==> config.mk <==
export PLATFORM = asap7
export DESIGN_NAME = uart_mmio_buffer
export DESIGN_NICKNAME = d
export VERILOG_FILES = /design/src/rtl/uart_mmio_buffer.sv
export SDC_FILE = /design/constraint.sdc
export NUM_CORES = 1
export LEC_CHECK = 0
export BUFFER_PORTS_ARGS = -buffer_cell BUFx2_ASAP7_75t_R
export CAP_MARGIN = 5
export CORE_MARGIN = 1
export CORE_UTILIZATION = 57
export CORNER = WC
export DETAILED_ROUTE_END_ITERATION = 10
export GPL_ROUTABILITY_DRIVEN = 0
export MAX_ROUTING_LAYER = M5
export PLACE_DENSITY = 0.8
export SLEW_MARGIN = 20
export SYNTH_ARGS = -nofsm -noshare
export SYNTH_HDL_FRONTEND = slang
export SYNTH_SLANG_ARGS = --single-unit
==> constraint.sdc <==
# times in ps, capacitances in fF
create_clock -name clk -period 510 [get_ports clk]
set_clock_uncertainty 10 [all_clocks]
set_input_delay 102 -clock clk [delete_from_list [all_inputs] [get_ports clk]]
set_output_delay 102 -clock clk [all_outputs]
set_load 2 [all_outputs]
==> src/rtl/uart_mmio_buffer.sv <==
// Memory-mapped UART buffer: a TX FIFO fed by CPU stores and drained by the serial
// transmitter, plus an RX FIFO fed by the serial receiver and drained by CPU loads.
module uart_mmio_buffer #(
  parameter int DEPTH = 4
) (
  input  logic        clk,
  input  logic        reset_n,
  input  logic        REUART,
  input  logic        WEUART,
  input  logic [1:0]  UARTsel,
  input  logic [7:0]  DataIn,
  output logic [31:0] ReadData,
  output logic [7:0]  SerTxData,
  output logic        SerTxValid,
  input  logic        SerTxReady,
  input  logic [7:0]  SerRxData,
  input  logic        SerRxValid,
  output logic        SerRxReady,
  output logic        TxOverflow,
  output logic        RxOverflow
);

  localparam int            AW      = (DEPTH > 1) ? $clog2(DEPTH) : 1;
  localparam logic [AW:0]   DEPTH_C = (AW+1)'(DEPTH);
  localparam logic [AW-1:0] PTR_ONE = AW'(1);
  localparam logic [AW:0]   CNT_ONE = (AW+1)'(1);

  logic [7:0]    tx_mem_q [DEPTH];
  logic [7:0]    rx_mem_q [DEPTH];
  logic [AW-1:0] tx_wptr_q, tx_wptr_d, tx_rptr_q, tx_rptr_d;
  logic [AW-1:0] rx_wptr_q, rx_wptr_d, rx_rptr_q, rx_rptr_d;
  logic [AW:0]   tx_cnt_q, tx_cnt_d, rx_cnt_q, rx_cnt_d;
  logic          tx_ovf_q, tx_ovf_d, rx_ovf_q, rx_ovf_d;
  logic          tx_push_s, tx_pop_s, rx_push_s, rx_pop_s;

  // A same-edge pop frees the slot a push into a full TX FIFO needs.
  assign tx_pop_s  = (tx_cnt_q != '0) && SerTxReady;
  assign tx_push_s = WEUART && ((tx_cnt_q < DEPTH_C) || tx_pop_s);
  assign rx_push_s = SerRxValid && (rx_cnt_q < DEPTH_C);
  assign rx_pop_s  = REUART && (rx_cnt_q != '0);

  // Next-state for pointers, counts and sticky flags.
  always_comb begin
    tx_wptr_d = tx_wptr_q;
    tx_rptr_d = tx_rptr_q;
    tx_cnt_d  = tx_cnt_q;
    rx_wptr_d = rx_wptr_q;
    rx_rptr_d = rx_rptr_q;
    rx_cnt_d  = rx_cnt_q;
    tx_ovf_d  = tx_ovf_q;
    rx_ovf_d  = rx_ovf_q;

    if (tx_push_s) tx_wptr_d = tx_wptr_q + PTR_ONE;
    else           tx_wptr_d = tx_wptr_q;
    if (tx_pop_s)  tx_rptr_d = tx_rptr_q + PTR_ONE;
    else           tx_rptr_d = tx_rptr_q;
    if (rx_push_s) rx_wptr_d = rx_wptr_q + PTR_ONE;
    else           rx_wptr_d = rx_wptr_q;
    if (rx_pop_s)  rx_rptr_d = rx_rptr_q + PTR_ONE;
    else           rx_rptr_d = rx_rptr_q;

    case ({tx_push_s, tx_pop_s})
      2'b10:   tx_cnt_d = tx_cnt_q + CNT_ONE;
      2'b01:   tx_cnt_d = tx_cnt_q - CNT_ONE;
      default: tx_cnt_d = tx_cnt_q;
    endcase
    case ({rx_push_s, rx_pop_s})
      2'b10:   rx_cnt_d = rx_cnt_q + CNT_ONE;
      2'b01:   rx_cnt_d = rx_cnt_q - CNT_ONE;
      default: rx_cnt_d = rx_cnt_q;
    endcase

    if (WEUART && !tx_push_s) tx_ovf_d = 1'b1;
    else                      tx_ovf_d = tx_ovf_q;
  end

  // Control state with asynchronous clear.
  always_ff @(posedge clk or negedge reset_n) begin
    if (!reset_n) begin
      tx_wptr_q <= '0;
      tx_rptr_q <= '0;
      tx_cnt_q  <= '0;
      rx_wptr_q <= '0;
      rx_rptr_q <= '0;
      rx_cnt_q  <= '0;
      tx_ovf_q  <= 1'b0;
      rx_ovf_q  <= 1'b0;
    end else begin
      tx_wptr_q <= tx_wptr_d;
      tx_rptr_q <= tx_rptr_d;
      tx_cnt_q  <= tx_cnt_d;
      rx_wptr_q <= rx_wptr_d;
      rx_rptr_q <= rx_rptr_d;
      rx_cnt_q  <= rx_cnt_d;
      tx_ovf_q  <= tx_ovf_d;
      rx_ovf_q  <= rx_ovf_d;
    end
  end

  // Entry storage is not reset; contents are only meaningful below the count.
  always_ff @(posedge clk) begin
    if (tx_push_s) tx_mem_q[tx_wptr_q] <= DataIn;
    if (rx_push_s) rx_mem_q[rx_wptr_q] <= SerRxData;
  end

  assign SerTxValid = (tx_cnt_q != '0);
  assign SerTxData  = tx_mem_q[tx_rptr_q];
  assign SerRxReady = (rx_cnt_q < DEPTH_C);
  assign TxOverflow = tx_ovf_q;
  assign RxOverflow = rx_ovf_q;

  // CPU load mux, driven from the pre-edge state.
  always_comb begin
    ReadData = 32'h0000_0000;
    case (UARTsel)
      2'b00: begin
        if (rx_cnt_q != '0) ReadData = {24'h00_0000, rx_mem_q[rx_rptr_q]};
        else                ReadData = 32'h0000_0000;
      end
      2'b01:   ReadData = {31'h0000_0000, (tx_cnt_q < DEPTH_C)};
      2'b10:   ReadData = {31'h0000_0000, (rx_cnt_q != '0)};
      default: ReadData = 32'h0000_0000;
    endcase
  end

endmodule
==> asap7_excerpts/config.mk <==
# From asap7/config.mk (excerpt)
# The design's config.mk overrides what is set with ?=.
export DONT_USE_CELLS          = *x1p*_ASAP7* *xp*_ASAP7*
export DONT_USE_CELLS          += SDF* ICG*
export IO_PLACER_H             ?= M4
export IO_PLACER_V             ?= M5
export PLACE_DENSITY ?= 0.60
export MIN_ROUTING_LAYER       ?= M2
export MIN_CLK_ROUTING_LAYER   ?= M4
export MAX_ROUTING_LAYER       ?= M7
==> asap7_excerpts/tech.lef <==
# From asap7/lef/asap7_tech_1x_201209.lef (excerpt)
LAYER M2
  TYPE ROUTING ;
  DIRECTION HORIZONTAL ;
  WIDTH 0.018 ;
  PITCH 0.045 0.036 ;
END M2
LAYER M3
  TYPE ROUTING ;
  DIRECTION VERTICAL ;
  PITCH 0.036 ;
  WIDTH 0.018 ;
END M3
LAYER M4
  TYPE ROUTING ;
  DIRECTION HORIZONTAL ;
  PITCH 0.048 ;
  WIDTH 0.024 ;
END M4
LAYER M5
  TYPE ROUTING ;
  DIRECTION VERTICAL ;
  PITCH 0.048 ;
  WIDTH 0.024 ;
END M5
LAYER M6
  TYPE ROUTING ;
  DIRECTION HORIZONTAL ;
  PITCH 0.064 ;
  WIDTH 0.032 ;
END M6
LAYER M7
  TYPE ROUTING ;
  DIRECTION VERTICAL ;
  PITCH 0.064 ;
  WIDTH 0.032 ;
  TYPE ROUTING ;
  DIRECTION VERTICAL ;
END M7
# From asap7/lef/asap7sc7p5t_28_R_1x_220121a.lef (excerpt)
SITE asap7sc7p5t
  CLASS CORE ;
  SIZE 0.054 BY 0.270 ;
END asap7sc7p5t
==> asap7_excerpts/setRC.tcl <==
# From asap7/setRC.tcl (excerpt)
# Resistance in kohm and capacitance in fF, per um of wire. Final timing uses extracted values instead.
set_layer_rc -layer M2 -resistance 4.62311E-02 -capacitance 1.84542E-01
set_layer_rc -layer M3 -resistance 3.63251E-02 -capacitance 1.53955E-01
set_layer_rc -layer M4 -resistance 2.03083E-02 -capacitance 1.89434E-01
set_layer_rc -layer M5 -resistance 1.93005E-02 -capacitance 1.71593E-01
set_layer_rc -layer M6 -resistance 1.18619E-02 -capacitance 1.76146E-01
set_layer_rc -layer M7 -resistance 1.25311E-02 -capacitance 1.47030E-01
set_wire_rc -signal -resistance 3.23151E-02 -capacitance 1.73323E-01
set_wire_rc -clock -resistance 5.13971E-02 -capacitance 1.44549E-01
==> asap7_excerpts/cells.lib <==
/* Parts of the Liberty data used for synthesis and timing (excerpt, values as in the source).
   Cells: for some kinds of gate, the type with the most instances after synthesis of the first run.
   It also covers part of the worst setup path after synthesis of the first run. Some of that path's
   arcs have their delay table, in full. Where several tables fit an arc's edges, the slowest sets
   its delay; tables that set no delay on this path are left out. Further tables are examples, with
   their first few index points only. Units and nominal conditions, the same in each file, are given
   once. Other cells, attributes and tables are omitted. */
/* asap7/lib/NLDM/asap7sc7p5t_AO_RVT_SS_nldm_211120.lib.gz */
library (asap7sc7p5t_AO_RVT_SS_nldm_211120) {
  delay_model : table_lookup;
  capacitive_load_unit (1,ff);
  leakage_power_unit : "1pW";
  time_unit : "1ps";
  voltage_unit : "1V";
  input_threshold_pct_fall : 50;
  input_threshold_pct_rise : 50;
  nom_temperature : 100;
  nom_voltage : 0.63;
  output_threshold_pct_fall : 50;
  output_threshold_pct_rise : 50;
  slew_lower_threshold_pct_fall : 10;
  slew_lower_threshold_pct_rise : 10;
  slew_upper_threshold_pct_fall : 90;
  slew_upper_threshold_pct_rise : 90;
  operating_conditions (PVT_0P63V_100C) {
    process : 1;
    temperature : 100;
    voltage : 0.63;
  }
  lu_table_template (delay_template_7x7_x1) {
    variable_1 : input_net_transition;
    variable_2 : total_output_net_capacitance;
  }
  cell (AO21x1_ASAP7_75t_R) {
    area : 0.08748;
    leakage_power () {
      value : 1595.57;
    }
    pin (Y) {
      direction : output;
      function : "(A1 * A2) + (B)";
    }
    pin (A1) {
      direction : input;
      capacitance : 0.514506;
      rise_capacitance : 0.514506;
      fall_capacitance : 0.50706;
    }
    pin (A2) {
      direction : input;
      capacitance : 0.528252;
      rise_capacitance : 0.528014;
      fall_capacitance : 0.528252;
    }
    pin (B) {
      direction : input;
      capacitance : 0.529141;
      rise_capacitance : 0.525341;
      fall_capacitance : 0.529141;
    }
  }
  cell (AO32x1_ASAP7_75t_R) {
    area : 0.11664;
    pin (Y) {
      direction : output;
      function : "(A1 * A2 * A3) + (B1 * B2)";
      timing () {
        related_pin : "B2";
        timing_sense : positive_unate;
        timing_type : combinational;
        when : "(A1 * A2 * !A3 * B1)";
        cell_fall (delay_template_7x7_x1) {
          index_1 ("5, 10, 20, 40, 80, 160, 320");
          index_2 ("0.72, 1.44, 2.88, 5.76, 11.52, 23.04, 46.08");
          values ( \
            "42.9323, 48.2336, 56.9465, 72.187, 100.718, 156.754, 268.307", \
            "44.4481, 49.647, 58.4521, 73.6474, 102.145, 158.284, 269.819", \
            "47.0937, 52.4011, 61.1537, 76.3831, 104.921, 160.962, 272.519", \
            "53.621, 58.9036, 67.6824, 83.0006, 111.521, 167.487, 279.052", \
            "65.0846, 70.5443, 79.3017, 94.5786, 123.129, 179.145, 290.715", \
            "82.0286, 87.7715, 96.9908, 112.626, 141.536, 197.53, 309.071", \
            "104.2, 110.498, 120.296, 136.332, 165.185, 221.596, 333.37" \
          );
        }
      }
    }
    pin (A1) {
      direction : input;
      capacitance : 0.466978;
      rise_capacitance : 0.464106;
      fall_capacitance : 0.466978;
    }
    pin (A2) {
      direction : input;
      capacitance : 0.382854;
      rise_capacitance : 0.382854;
      fall_capacitance : 0.380172;
    }
    pin (A3) {
      direction : input;
      capacitance : 0.431154;
      rise_capacitance : 0.431154;
      fall_capacitance : 0.427334;
    }
    pin (B1) {
      direction : input;
      capacitance : 0.415392;
      rise_capacitance : 0.415392;
      fall_capacitance : 0.415157;
    }
    pin (B2) {
      direction : input;
      capacitance : 0.373094;
      rise_capacitance : 0.373094;
      fall_capacitance : 0.368904;
    }
  }
}
/* asap7/lib/NLDM/asap7sc7p5t_INVBUF_RVT_SS_nldm_220122.lib.gz */
library (asap7sc7p5t_INVBUF_RVT_SS_nldm_211120) {
  lu_table_template (delay_template_7x7_x1) {
    variable_1 : input_net_transition;
    variable_2 : total_output_net_capacitance;
  }
  cell (BUFx2_ASAP7_75t_R) {
    area : 0.0729;
    leakage_power () {
      value : 1885.9;
    }
    pin (Y) {
      direction : output;
      function : "A";
    }
    pin (A) {
      direction : input;
      capacitance : 0.5065;
      rise_capacitance : 0.5065;
      fall_capacitance : 0.506375;
    }
  }
  cell (INVx1_ASAP7_75t_R) {
    area : 0.04374;
    leakage_power () {
      value : 707.158;
    }
    pin (Y) {
      direction : output;
      function : "!A";
      timing () {
        related_pin : "A";
        timing_sense : negative_unate;
        timing_type : combinational;
        cell_fall (delay_template_7x7_x1) {
          index_1 ("5, 10, 20, 40, 80, 160, 320");
          index_2 ("0.72, 1.44, 2.88, 5.76, 11.52, 23.04, 46.08");
          values ( \
            "8.10077, 11.6397, 18.61, 32.5206, 60.4052, 116.053, 227.272", \
            "10.0385, 13.475, 20.5114, 34.4091, 62.2385, 117.783, 229.035", \
            "13.3213, 17.2632, 24.2587, 38.2193, 66.037, 121.527, 232.688", \
            "17.9629, 23.5335, 31.9242, 45.8725, 73.6283, 129.002, 240.03", \
            "24.2246, 32.2549, 44.0278, 61.344, 89.3587, 144.255, 254.776", \
            "32.7812, 43.8698, 60.0924, 84.6722, 119.795, 176.055, 286.655", \
            "43.8774, 59.4999, 82.2933, 116.631, 166.354, 236.966, 349.355" \
          );
        }
      }
    }
    pin (A) {
      direction : input;
      capacitance : 0.578766;
      rise_capacitance : 0.578766;
      fall_capacitance : 0.578112;
    }
  }
}
/* asap7/lib/NLDM/asap7sc7p5t_SEQ_RVT_SS_nldm_220123.lib */
library (asap7sc7p5t_SEQ_RVT_SS_nldm_220123) {
  power_lut_template (passive_power_template_7x1) {
    variable_1 : input_transition_time;
  }
  cell (DFFHQNx1_ASAP7_75t_R) {
    area : 0.2916;
    leakage_power () {
      value : 3148.24;
    }
    pin (QN) {
      direction : output;
      function : "IQN";
    }
    pin (CLK) {
      direction : input;
      capacitance : 0.446638;
      rise_capacitance : 0.446567;
      fall_capacitance : 0.446638;
      internal_power () {
        when : "(!D * !QN)";
        fall_power (passive_power_template_7x1) {
          index_1 ("5, 10, 20");
          values ( \
            "0.451302, 0.449199, 0.445102" \
          );
        }
      }
    }
    pin (D) {
      direction : input;
      capacitance : 0.524726;
      rise_capacitance : 0.524726;
      fall_capacitance : 0.518657;
    }
    ff (IQN,IQNN) {
      clocked_on : "CLK";
      next_state : "!D";
    }
  }
}
/* asap7/lib/NLDM/asap7sc7p5t_SIMPLE_RVT_SS_nldm_211120.lib.gz */
library (asap7sc7p5t_SIMPLE_RVT_SS_nldm_211120) {
  lu_table_template (delay_template_7x7_x1) {
    variable_1 : input_net_transition;
    variable_2 : total_output_net_capacitance;
  }
  cell (NOR2x1_ASAP7_75t_R) {
    area : 0.08748;
    leakage_power () {
      value : 1352.53;
    }
    pin (Y) {
      direction : output;
      function : "(!A * !B)";
    }
    pin (A) {
      direction : input;
      capacitance : 0.940205;
      rise_capacitance : 0.913092;
      fall_capacitance : 0.940205;
    }
    pin (B) {
      direction : input;
      capacitance : 0.955654;
      rise_capacitance : 0.955654;
      fall_capacitance : 0.953931;
    }
  }
  cell (OR3x1_ASAP7_75t_R) {
    area : 0.08748;
    pin (Y) {
      direction : output;
      function : "(A) + (B) + (C)";
      timing () {
        related_pin : "B";
        timing_sense : positive_unate;
        timing_type : combinational;
        cell_fall (delay_template_7x7_x1) {
          index_1 ("5, 10, 20, 40, 80, 160, 320");
          index_2 ("0.72, 1.44, 2.88, 5.76, 11.52, 23.04, 46.08");
          values ( \
            "42.4077, 47.9222, 56.9502, 72.4398, 101.04, 156.972, 268.35", \
            "43.5176, 49.032, 58.0555, 73.559, 102.169, 158.074, 269.471", \
            "45.6194, 51.1394, 60.1678, 75.676, 104.29, 160.214, 271.598", \
            "49.9718, 55.5064, 64.4964, 80.0209, 108.62, 164.55, 275.939", \
            "57.4705, 63.2275, 72.5394, 88.192, 116.881, 172.776, 284.184", \
            "68.266, 74.3146, 83.9435, 100.062, 129.31, 185.488, 296.961", \
            "84.5039, 91.0734, 101.278, 117.925, 147.395, 203.894, 316.015" \
          );
        }
      }
    }
    pin (A) {
      direction : input;
      capacitance : 0.549179;
      rise_capacitance : 0.549179;
      fall_capacitance : 0.548439;
    }
    pin (B) {
      direction : input;
      capacitance : 0.510903;
      rise_capacitance : 0.504309;
      fall_capacitance : 0.510903;
    }
    pin (C) {
      direction : input;
      capacitance : 0.511424;
      rise_capacitance : 0.50249;
      fall_capacitance : 0.511424;
    }
  }
}
# --- Use of the excerpt's cells after synthesis of the first run ---
synth_cells_by_type:
  columns: ["cell_type", "count", "area_um2"]
  rows:
  - ["AO21x1", 80, 6.998]
  - ["NOR2x1", 68, 5.949]
  - ["DFFHQNx1", 64, 18.662]
  - ["INVx1", 48, 2.100]
  - ["BUFx2", 39, 2.843]
  - ["OR3x1", 6, 0.525]
  - ["AO32x1", 1, 0.117]
  - ["types not in the excerpt (23)", 150, 20.427]
  - ["all cells", 456, 57.620]

# --- Cell delays on the worst setup path before layout of the first run ---
# Ideal clock, no wire load.
synth_path_start:
  path_kind: "register to output"
  launch_clock_arrival_ps: 0.0
synth_arcs:
  columns: ["cell_type", "arc", "edge_in_out", "in_slew_ps", "fanout", "output_load_fF", "cell_delay_ps"]
  rows:
  - ["DFFASRHQNx1", "CLK -> QN", "rise -> rise", 0.0, 9, 3.58, 100.6]
  - ["INVx1", "A -> Y", "rise -> fall", 71.6, 9, 3.85, 47.1]
  - ["OA211x2", "C -> Y", "fall -> fall", 53.0, 1, 0.51, 68.5]
  - ["OR3x1", "B -> Y", "fall -> fall", 19.9, 1, 0.37, 42.9]
  - ["AO32x1", "B2 -> Y", "fall -> fall", 15.3, 1, 0.51, 44.3]
  - ["BUFx2", "A -> Y", "fall -> fall", 16.6, 1, 2.00, 33.5]
synth_capture:
  arrival_time_ps: 336.9
  required_ps: 398.0
  slack_ps: 61.1

==> results.md, run 1 <==
* Critical path class: reg -> out
* Vias after detailed routing at 3,743
* ANT nets after route at 0
* Placed cell area at 60.4 µm²
* Io pins at 68
* Fillers at approximately 540
* Total GRT Usage at 0.105
* Routed wl M4 at around 70 µm
* Post-synthesis sequential area ratio at 0.423
* Bufs on Longest Clock Path at 2
* Failing checks: setup timing
* Post-route design area at between 60 and 70 µm²
* CTS tree: built
* Core area at 97.1 µm²
* First-pass GRT wire length at 1580 µm
* Highest Signal Layer: M5
* Nets@finish at 541
* # setup viols final at 15
* CP arrival at approximately 430 ps
* M2 wire length at 360 µm
* Row cnt at 36
* Worst-path clk slew at 62 ps
* R2R cell count at 5
* Yosys reg bits at 79
* Slew HR at 0.626
* CP max FO at 6
* Mean Syn Cell Area at 0.126 µm²
* Wire length per cell at 1.59 µm
* Worst hold path type: in -> async
* Worst setup path end: ReadData[0]
* Pre-CTS WS at 50.4 ps
* PwrDens at 12,000 nW/µm²
* Pins Over Slew Limit at 0
* Clock Sinks at ~80
* CTS Buf Count at 9
* Inserted Diodes at 0
* Max Freq at between 1500 and 2000 MHz
* GR Overflow Total at 0
* Yosys warns at 1
* Fin crit period at between 500 and 600 ps
* R2r setup slk at roughly 93 ps
* Final worst path period share at 1.06
* Die H at between 10 and 15 µm
* Kind of start point of the critical path: flip-flop
* Synthesized area at 57.6 µm²
* DR WL M3 at 480 µm
* Status: finished with violations
* Share of cells above drive strength 1 at 0.273
* RSZ-0062 raised after global routing: yes
* Layout area overhead at 10.2%
* Final hold violation count at 0
* Via density at 6.31
* Routed WL at 945 µm
* DRC violations left at 0
* Critical Path RT at 398 ps
* TNS Setup at -166 ps
* Synth cell types at 30
* RR Endpoint: rx_mem_q[2][3]
* Fin cells at approximately 590
* Clk root buf: BUFx2
* DIE WIDTH at between 10 and 15 µm
* Initial core utilization at 0.593
* Worst-Margin Slew at 120 ps
* RR Startpoint: rx_cnt_q[2]
* Post-Place Cells at 569
* Post-DP HPWL at approximately 670 µm
* Port Buf Inserts at 42
* Vias in the first global route at 3,656
* Leak pwr at 667 nW
* Peak supply drop at 4780 µV
* CP endpoint kind: output port
* Max-cap violation count at 0
* Largest net degree at the start of global routing at 33
* Final WS setup at -31.0 ps
* Clock Latency Late Sink at 98 ps
* H-tree levels at 3
* Start point of the critical path: rx_rptr_q[0]
* Initial DRC count at 85
* Mapped Cells at 456
* Die ar. at 145 µm²
* Initial DRT Pass Iterations at 2
[cells in the mapped netlist]
| master | number | area (µm²) |
|---|---|---|
| DFFASRHQNx1 | 15 | 5.69 |
| AND2x2 | 5 | 0.437 |
| OR4x1 | 1 | 0.102 |
| AO21x2 | 7 | 0.714 |
| OA211x2 | 25 | 2.92 |
| INVx2 | 2 | 0.117 |
| DFFHQNx1 | 64 | 18.7 |
| TIELOx1 | 1 | 0.0437 |
| BUFx2 | 39 | 2.84 |
| AO32x1 | 1 | 0.117 |
| BUFx12f | 4 | 1.05 |
| BUFx6f | 6 | 0.875 |
| XNOR2x2 | 6 | 0.962 |
| TIEHIx1 | 1 | 0.0437 |
| AOI21x1 | 3 | 0.350 |
| NOR2x1 | 68 | 5.95 |
| OAI22x1 | 1 | 0.146 |
| OR2x2 | 1 | 0.0875 |
| OA21x2 | 12 | 1.22 |
| OR3x1 | 6 | 0.525 |
| OAI21x1 | 3 | 0.350 |
| OA222x2 | 1 | 0.175 |
| AO21x1 | 80 | 7.00 |
| XOR2x2 | 1 | 0.160 |
| BUFx3 | 6 | 0.525 |
| NAND2x1 | 27 | 2.36 |
| AND3x1 | 13 | 1.14 |
| AND4x1 | 8 | 0.816 |
| AO221x1 | 1 | 0.146 |
| INVx1 | 48 | 2.10 |
[metal layers]
layer  GRT usage  up-vias
M7             -        -
M1             -     1549
M2         0.168     1977
M6             -        0
M3         0.172      170
M5        0.0297        0
M4        0.0228       47
[worst min-delay path by stage]
stage / start / endpoint / slack (ps) / depth (start not counted)
after floorplan: reset_n / TxOverflow / 64 / 0
after global placement: rx_mem_q[3][0] / rx_mem_q[3][0] / 88 / 2
after detailed placement: rx_mem_q[3][0] / rx_mem_q[3][0] / 88 / 2
after CTS: reset_n / rx_wptr_q[0] / 14 / 2
after global routing: DataIn[4] / tx_mem_q[3][4] / 11 / 2
final: reset_n / rx_wptr_q[0] / 16 / 2
[what timing repair did]
| action | CTS | global route |
|---|---|---|
| gates resized for setup | 32 | 0 |
| setup endpoints to repair | 16 | 16 |
| gates cloned | 2 | 0 |
| endpoints found under the hold margin | 15 | 0 |
| pin swaps | 3 | 3 |
| hold buffers | 1 | 0 |
| setup buffers | 7 | 0 |
[worst max-delay path: stages, from the launching register on]
cell and delay (ps):
DFFASRHQNx1 107, BUFx6f 38, NAND2x1 12, OA211x2 52, OR3x1 45, AO32x1 47, BUFx3 31
[kinds of logic after synthesis]
family                 Yosys count  synth area share
buffers and inverters          105             0.130
AO/OA/AOI/OAI                  134             0.228
AND/OR/NAND/NOR                129             0.198
flip-flops                      79             0.423
XOR/XNOR                         7            0.0195
other                            2           0.00152
[cell usage in the layout, fill, tap and decap left out, types with 2 or more instances in the layout]
master and count:
AND2x2 5, AND3x1 13, AND4x1 8, AO21x1 80, AO21x2 7, AOI21x1 3
BUFx10 2, BUFx2 57, BUFx3 6, BUFx6f 11, DFFASRHQNx1 15, DFFHQNx1 64
INVx1 48, INVx2 2, INVx3 2, INVx5 2, NAND2x1 27, NOR2x1 68
OA211x2 25, OA21x2 12, OAI21x1 3, OR3x1 6, TIEHIx1 15, TIELOx1 25
XNOR2x2 6
[where the power goes]
group	leakage [nW]	switching, mW	total [mW]	internal, mW
sequential	235	0.0558	0.331	0.275
combinational	412	0.152	0.355	0.203
clock	20.3	0.0491	0.0759	0.0267
[cell type report]
type | count | area (µm²) | area share
tap | 72 | 2.10 | 0.0331
multi-input combinational | 270 | 25.7 | 0.404
tie | 40 | 1.75 | 0.0275
clock buffer | 11 | 0.977 | 0.0154
sequential | 79 | 24.3 | 0.383
timing repair buffer | 67 | 6.09 | 0.0960
inverter | 50 | 2.22 | 0.0349
clock inverter | 4 | 0.350 | 0.00551
[flip-flops by register name, indices dropped and copies added (netlist names)]
name	cells
rx_mem_q	32
tx_wptr_q	2
rx_cnt_q	3
TxOverflow	1
rx_rptr_q	2
tx_mem_q	32
rx_wptr_q	2
tx_rptr_q	2
tx_cnt_q	3
[metrics by stage]
step / hold slack, ps / utilization / power [mW]
2_1_floorplan: 63.8 / - / 0.629
3_3_place_gp: 87.9 / 0.622 / 0.660
3_5_place_dp: 87.6 / 0.622 / 0.665
4_1_cts: 14.3 / 0.657 / 0.768
5_1_grt: 10.8 / 0.654 / 0.791
6_report: 16.2 / 0.654 / 0.762
(Power assumes the default switching activity.)
==> inputs of run 2 (changes only) <==
--- a/config.mk
+++ b/config.mk
@@ -13,7 +13,7 @@
 export DETAILED_ROUTE_END_ITERATION = 10
 export GPL_ROUTABILITY_DRIVEN = 0
 export MAX_ROUTING_LAYER = M5
-export PLACE_DENSITY = 0.8
+export PLACE_DENSITY = 0.81
 export SLEW_MARGIN = 20
 export SYNTH_ARGS = -nofsm -noshare
 export SYNTH_HDL_FRONTEND = slang
==> results.md, run 2 (synthesis results as in run 1) <==
* Status: finished with violations (unchanged)
* Failing checks: setup timing (unchanged)
* Sequential share of power at 0.429 (was 0.434)
* Hold slack at 9.57 ps (was 16.2 ps)
* Leak pwr at 677 nW (was 667 nW)
* Vias after detailed routing at 3,790 (was 3,743)
* Bufs on Longest Clock Path at 2 (unchanged)
* Switching pwr at 266 µW (was 257 µW)
* GR Overflow Total at 0 (unchanged)
* CP max FO at 5 (was 6)
* H-tree levels at 3 (unchanged)
* Placed cell area at 60.4 µm² (about the same)
* Clock Latency Late Sink at 101 ps (was 98 ps)
* Peak supply drop at 4310 µV (was 4780 µV)
* First-pass GRT wire length at 1590 µm (was 1580 µm)
* Top flop regs: rx_mem_q x32, tx_mem_q x32 (unchanged)
* CP cell instances: BUFx3 > NAND2x1 > OA211x2 > OR3x1 > AO32x1 > BUFx3 (was BUFx6f > NAND2x1 > OA211x2 > OR3x1 > AO32x1 > BUFx3)
* Initial DRT Pass Iterations at 4 (was 2)
* Clock share of power at 0.108 (was 0.100)
* PwrDens at 12,100 nW/µm² (was 12,000 nW/µm²)
* CP top delay family: flip-flops (unchanged)
* Total GRT Usage at 0.107 (was 0.105)
* # setup viols final at 15 (unchanged)
* Die H at 12.1 µm (unchanged)
* Clk root buf: BUFx2 (unchanged)
* Commonest non-fill, non-tap cell in the layout: AO21x1 (unchanged)
* Initial DRC count at 60 (was 85)
* Die ar. at 145 µm² (unchanged)
* CP arrival at 428 ps (was 429 ps)
* Final worst path period share at 1.06 (about the same)
* Largest net degree at the start of global routing at 29 (was 33)
* Via density at 6.38 (was 6.31)
* ANT nets after route at 0 (unchanged)
* Io pins at 68 (unchanged)
* Pins Over Slew Limit at 0 (unchanged)
* Worst hold path type: in -> async (unchanged)
* Most frequent cells in the layout: AO21x1, NOR2x1, DFFHQNx1, BUFx2, INVx1 (unchanged)
* Logic pwr share at 0.464 (was 0.466)
* RSZ-0062 raised after global routing: yes (unchanged)
* Inserted Diodes at 0 (unchanged)
* Clock Sinks at 79 (unchanged)
* Fin crit period at 540 ps (was 541 ps)
* Worst-Margin Slew at 119 ps (was 120 ps)
* Slew HR at 0.628 (was 0.626)
* Wire length per cell at 1.66 µm (was 1.59 µm)
* Final hold violation count at 0 (unchanged)
* Max-cap violation count at 0 (unchanged)
* Final WS setup at -30.0 ps (was -31.0 ps)
* Nets@finish at 541 (unchanged)
* Max Freq at 1850 MHz (about the same)
* CTS Buf Count at 9 (unchanged)
* Layout area overhead at 11.0% (was 10.2%)
* Share of cells above drive strength 1 at 0.276 (was 0.273)
* TNS Setup at -185 ps (was -166 ps)
* Pint at 505 µW (was 504 µW)
* Row cnt at 36 (unchanged)
* CTS tree: built (unchanged)
* Vias in the first global route at 3,712 (was 3,656)
* Top cell by count, worst path: BUFx3
* Crit-path slowest cell: DFFASRHQNx1 (unchanged)
* Routed WL at 984 µm (was 945 µm)
* Pre-CTS WS at 48.4 ps (was 50.4 ps)
* DIE WIDTH at 12.1 µm (unchanged)
* Critical Path RT at 398 ps (about the same)
* Fin cells at 594 (was 593)
* Sw frac at 0.345 (was 0.337)
* CP endpoint kind: output port (unchanged)
* CP max stage delay at 101 ps (was 107 ps)
* Fillers at 533 (was 536)
* Initial core utilization at 0.593 (unchanged)
* Worst Path Buf+Inv at 2 (unchanged)
* Kind of start point of the critical path: flip-flop (unchanged)
* Total power at 772 µW (was 762 µW)
* Critical path class: reg -> out (unchanged)
* Post-DP HPWL at 681 µm (was 666 µm)
* DRC violations left at 0 (unchanged)
* Post-route design area at 64.0 µm² (was 63.5 µm²)
* Port Buf Inserts at 42 (unchanged)
* Final Core Density at 0.659 (was 0.654)
* Core area at 97.1 µm² (unchanged)
* Post-Place Cells at 568 (was 569)
* Worst-path clk slew at 67 ps (was 62 ps)
## run 2: changes by cell type in the layout (fill, tap and decap cells not counted), sizes merged
cell	change
BUF	-1
CKINVDC	+1
INV	+1
## run 2: layer usage
layer	global-route usage	routed length (µm)
M4	0.0228	78
M7	-	0
M5	0.0289	39
M2	0.168	363
M6	-	0
M3	0.178	502
## run 2: power by group through the flow
stage / sequential (mW) / combinational (mW) / clock [mW]
after floorplan: 0.330 / 0.300 / 0
after global placement: 0.339 / 0.321 / 0
after detailed placement: 0.340 / 0.327 / 0
after CTS: 0.331 / 0.357 / 0.0834
after global routing: 0.335 / 0.376 / 0.0881
final: 0.331 / 0.358 / 0.0831
## run 2: cell type report
class,instances,area [µm²],area share
tap,72,2.10,0.0328
tie,40,1.75,0.0274
clock inverter,6,0.846,0.0132
clock buffer,10,0.860,0.0134
multi-input combinational,270,25.7,0.401
inverter,50,2.23,0.0349
sequential,79,24.3,0.381
timing repair buffer,67,6.15,0.0962
## run 2: worst paths after layout
path                             endpoint  slack, ps          from  cells after the start
hold / removal               rx_wptr_q[0]         10       reset_n                      2
setup reg to reg           rx_mem_q[2][4]         84   rx_cnt_q[2]                      5
min in group clk               TxOverflow         16        WEUART                      2
max in group asynchronous    tx_rptr_q[0]        438       reset_n                      2
setup / recovery              ReadData[0]        -30  rx_rptr_q[0]                      6
hold reg to reg                TxOverflow         87    TxOverflow                      2
## run 2: timing repair
item                                    4_1_cts  5_1_grt
endpoints found under the hold margin        15        0
resized for setup                            33        2
setup buffers                                 5        2
endpoints found under the setup margin       15       17
hold buffers                                  1        0
pin swaps                                     4        2
gates cloned                                  2        0
==> inputs of run 3 (changes only) <==
--- a/config.mk
+++ b/config.mk
@@ -8,12 +8,13 @@
 export BUFFER_PORTS_ARGS = -buffer_cell BUFx2_ASAP7_75t_R
 export CAP_MARGIN = 5
 export CORE_MARGIN = 1
-export CORE_UTILIZATION = 57
+export CORE_UTILIZATION = 59
 export CORNER = WC
+export CTS_BUF_LIST = BUFx4_ASAP7_75t_R
 export DETAILED_ROUTE_END_ITERATION = 10
 export GPL_ROUTABILITY_DRIVEN = 0
 export MAX_ROUTING_LAYER = M5
-export PLACE_DENSITY = 0.81
+export PLACE_DENSITY = 0.89
 export SLEW_MARGIN = 20
 export SYNTH_ARGS = -nofsm -noshare
 export SYNTH_HDL_FRONTEND = slang
==> results.md, run 3 (synthesis results as in run 1) <==
* Die ar. at 141 µm² (was 145 µm²)
* Leak pwr at 669 nW (was 677 nW)
* CTS Buf Count at 9 (unchanged)
* Nets@finish at 540 (was 541)
* Bufs on Longest Clock Path at 2 (unchanged)
* Post-DP HPWL at 672 µm (was 681 µm)
* Io pins at 68 (unchanged)
* Worst-path clk slew at 42 ps (was 67 ps)
* Final worst path period share at 1.05 (was 1.06)
* Worst-Margin Slew at 118 ps (was 119 ps)
* Initial DRC count at 103 (was 60)
* Clock Latency Late Sink at 94 ps (was 101 ps)
* Most frequent cells in the layout: AO21x1, NOR2x1, DFFHQNx1, BUFx2, INVx1 (unchanged)
* Failing checks: setup timing (unchanged)
* Total GRT Usage at 0.112 (was 0.107)
* Final hold violation count at 0 (unchanged)
* Fillers at 492 (was 533)
* Initial DRT Pass Iterations at 3 (was 4)
* DR WL M3 at 498 µm (was 502 µm)
* Critical Path RT at 398 ps (about the same)
* Peak supply drop at 4460 µV (was 4310 µV)
* Layout area overhead at 11.9% (was 11.0%)
* ANT nets after route at 0 (unchanged)
* Port Buf Inserts at 42 (unchanged)
* Post-Place Cells at 568 (unchanged)
* H-tree levels at 3 (unchanged)
* CP max FO at 5 (unchanged)
* Top flop regs: rx_mem_q x32, tx_mem_q x32 (unchanged)
* RR Startpoint: rx_cnt_q[2] (unchanged)
* First-pass GRT wire length at 1580 µm (was 1590 µm)
* Final WS setup at -27.0 ps (was -30.0 ps)
* Routed wl M4 at 100 µm (was 78 µm)
* CP max stage delay at 96 ps (was 101 ps)
* Worst hold path type: in -> async (unchanged)
* Kind of start point of the critical path: flip-flop (unchanged)
* Inserted Diodes at 0 (unchanged)
* Pins Over Slew Limit at 0 (unchanged)
* Start point of the critical path: rx_rptr_q[0] (unchanged)
* CP endpoint kind: output port (unchanged)
* CP cell instances: BUFx3 > NAND2x1 > OA211x2 > OR3x1 > AO32x1 > BUFx3 (unchanged)
* M2 wire length at 339 µm (was 363 µm)
* Fin cells at 593 (was 594)
* Die H at 11.9 µm (was 12.1 µm)
* Highest Signal Layer: M5 (unchanged)
* Vias in the first global route at 3,728 (was 3,712)
* GR Overflow Total at 0 (unchanged)
* Via density at 6.43 (was 6.38)
* Post-route design area at 64.5 µm² (was 64.0 µm²)
* RSZ-0062 raised after global routing: yes (unchanged)
* PwrDens at 12,000 nW/µm² (was 12,100 nW/µm²)
* Share of cells above drive strength 1 at 0.274 (was 0.276)
* Clk root buf: BUFx4 (was BUFx2)
* Crit-path slowest cell: DFFASRHQNx1 (unchanged)
* Commonest non-fill, non-tap cell in the layout: AO21x1 (unchanged)
* CTS tree: built (unchanged)
* Status: finished with violations (unchanged)
* Initial core utilization at 0.603 (was 0.593)
* Vias after detailed routing at 3,815 (was 3,790)
* Routed WL at 985 µm (was 984 µm)
* Fin crit period at 537 ps (was 540 ps)
* # setup viols final at 12 (was 15)
* Slew HR at 0.631 (was 0.628)
* Final Core Density at 0.675 (was 0.659)
* Wire length per cell at 1.66 µm (about the same)
* Row cnt at 36 (unchanged)
* Max Freq at 1860 MHz (was 1850 MHz)
* Critical path class: reg -> out (unchanged)
* Core area at 95.5 µm² (was 97.1 µm²)
* DIE WIDTH at 11.9 µm (was 12.1 µm)
* CP arrival at 425 ps (was 428 ps)
* Clock Sinks at 79 (unchanged)
* Max-cap violation count at 0 (unchanged)
* DRC violations left at 0 (unchanged)
* TNS Setup at -70.6 ps (was -185 ps)
* Hold slack at 22.6 ps (was 9.57 ps)
* Placed cell area at 60.4 µm² (about the same)
* Top cell by count, worst path: BUFx3 (unchanged)
* Largest net degree at the start of global routing at 33 (was 29)
## run 3: path summary, 6_finish.rpt
kind / cells past startpoint / slack [ps] / end
worst max register to register: 6 / 99 / rx_mem_q[1][6]
worst max-delay path: 6 / -27 / ReadData[0]
worst min-delay path: 2 / 23 / tx_cnt_q[1]
min in group clk: 2 / 27 / rx_mem_q[2][3]
worst min register to register: 2 / 88 / TxOverflow
max in group asynchronous: 2 / 433 / rx_rptr_q[1]
## run 3: area by class of cell
cell class | count | area (µm²) | area share
clock buffers | 9 | 0.919 | 0.0143
clock inverters | 7 | 1.55 | 0.0240
inverters | 50 | 2.22 | 0.0344
multi-input cells | 270 | 25.7 | 0.399
flip-flops and latches | 79 | 24.3 | 0.378
well taps | 72 | 2.10 | 0.0326
tie cells | 40 | 1.75 | 0.0271
repair buffers | 66 | 5.85 | 0.0907
## run 3: critical path: cells and delay by family, from the launching register on
family / cells / cell delay (ps)
AOI/OAI and AO/OA: 2 / 101
DFF: 1 / 96
buffers and inverters: 2 / 71
and+or+nand+nor: 2 / 62
## run 3: routing by layer
layer / vias to the layer above / GRT usage
M1: 1548 / -
M2: 1989 / 0.175
M3: 225 / 0.187
M4: 53 / 0.0266
M5: 0 / 0.0320
M6: 0 / -
M7: - / -
## run 3: what timing repair did
| item | 4_1_cts | 5_1_grt |
|---|---|---|
| pin swaps | 2 | 2 |
| gates cloned | 0 | 2 |
| setup endpoints to repair | 16 | 16 |
| endpoints found under the hold margin | 0 | 10 |
| hold buffers | 0 | 1 |
| resized for setup | 2 | 23 |
| setup buffers | 5 | 1 |
## run 3: power by group
part           internal, mW  switching [mW]
registers             0.275          0.0557
clock network        0.0327          0.0587
logic                 0.199           0.154
## run 3: through the flow
stage	total power [mW]	worst slack, ps
5_1_grt	0.804	-38.9
6_report	0.776	-27.0
2_1_floorplan	0.629	61.1
4_1_cts	0.759	-21.8
3_3_place_gp	0.658	57.8
3_5_place_dp	0.666	50.4
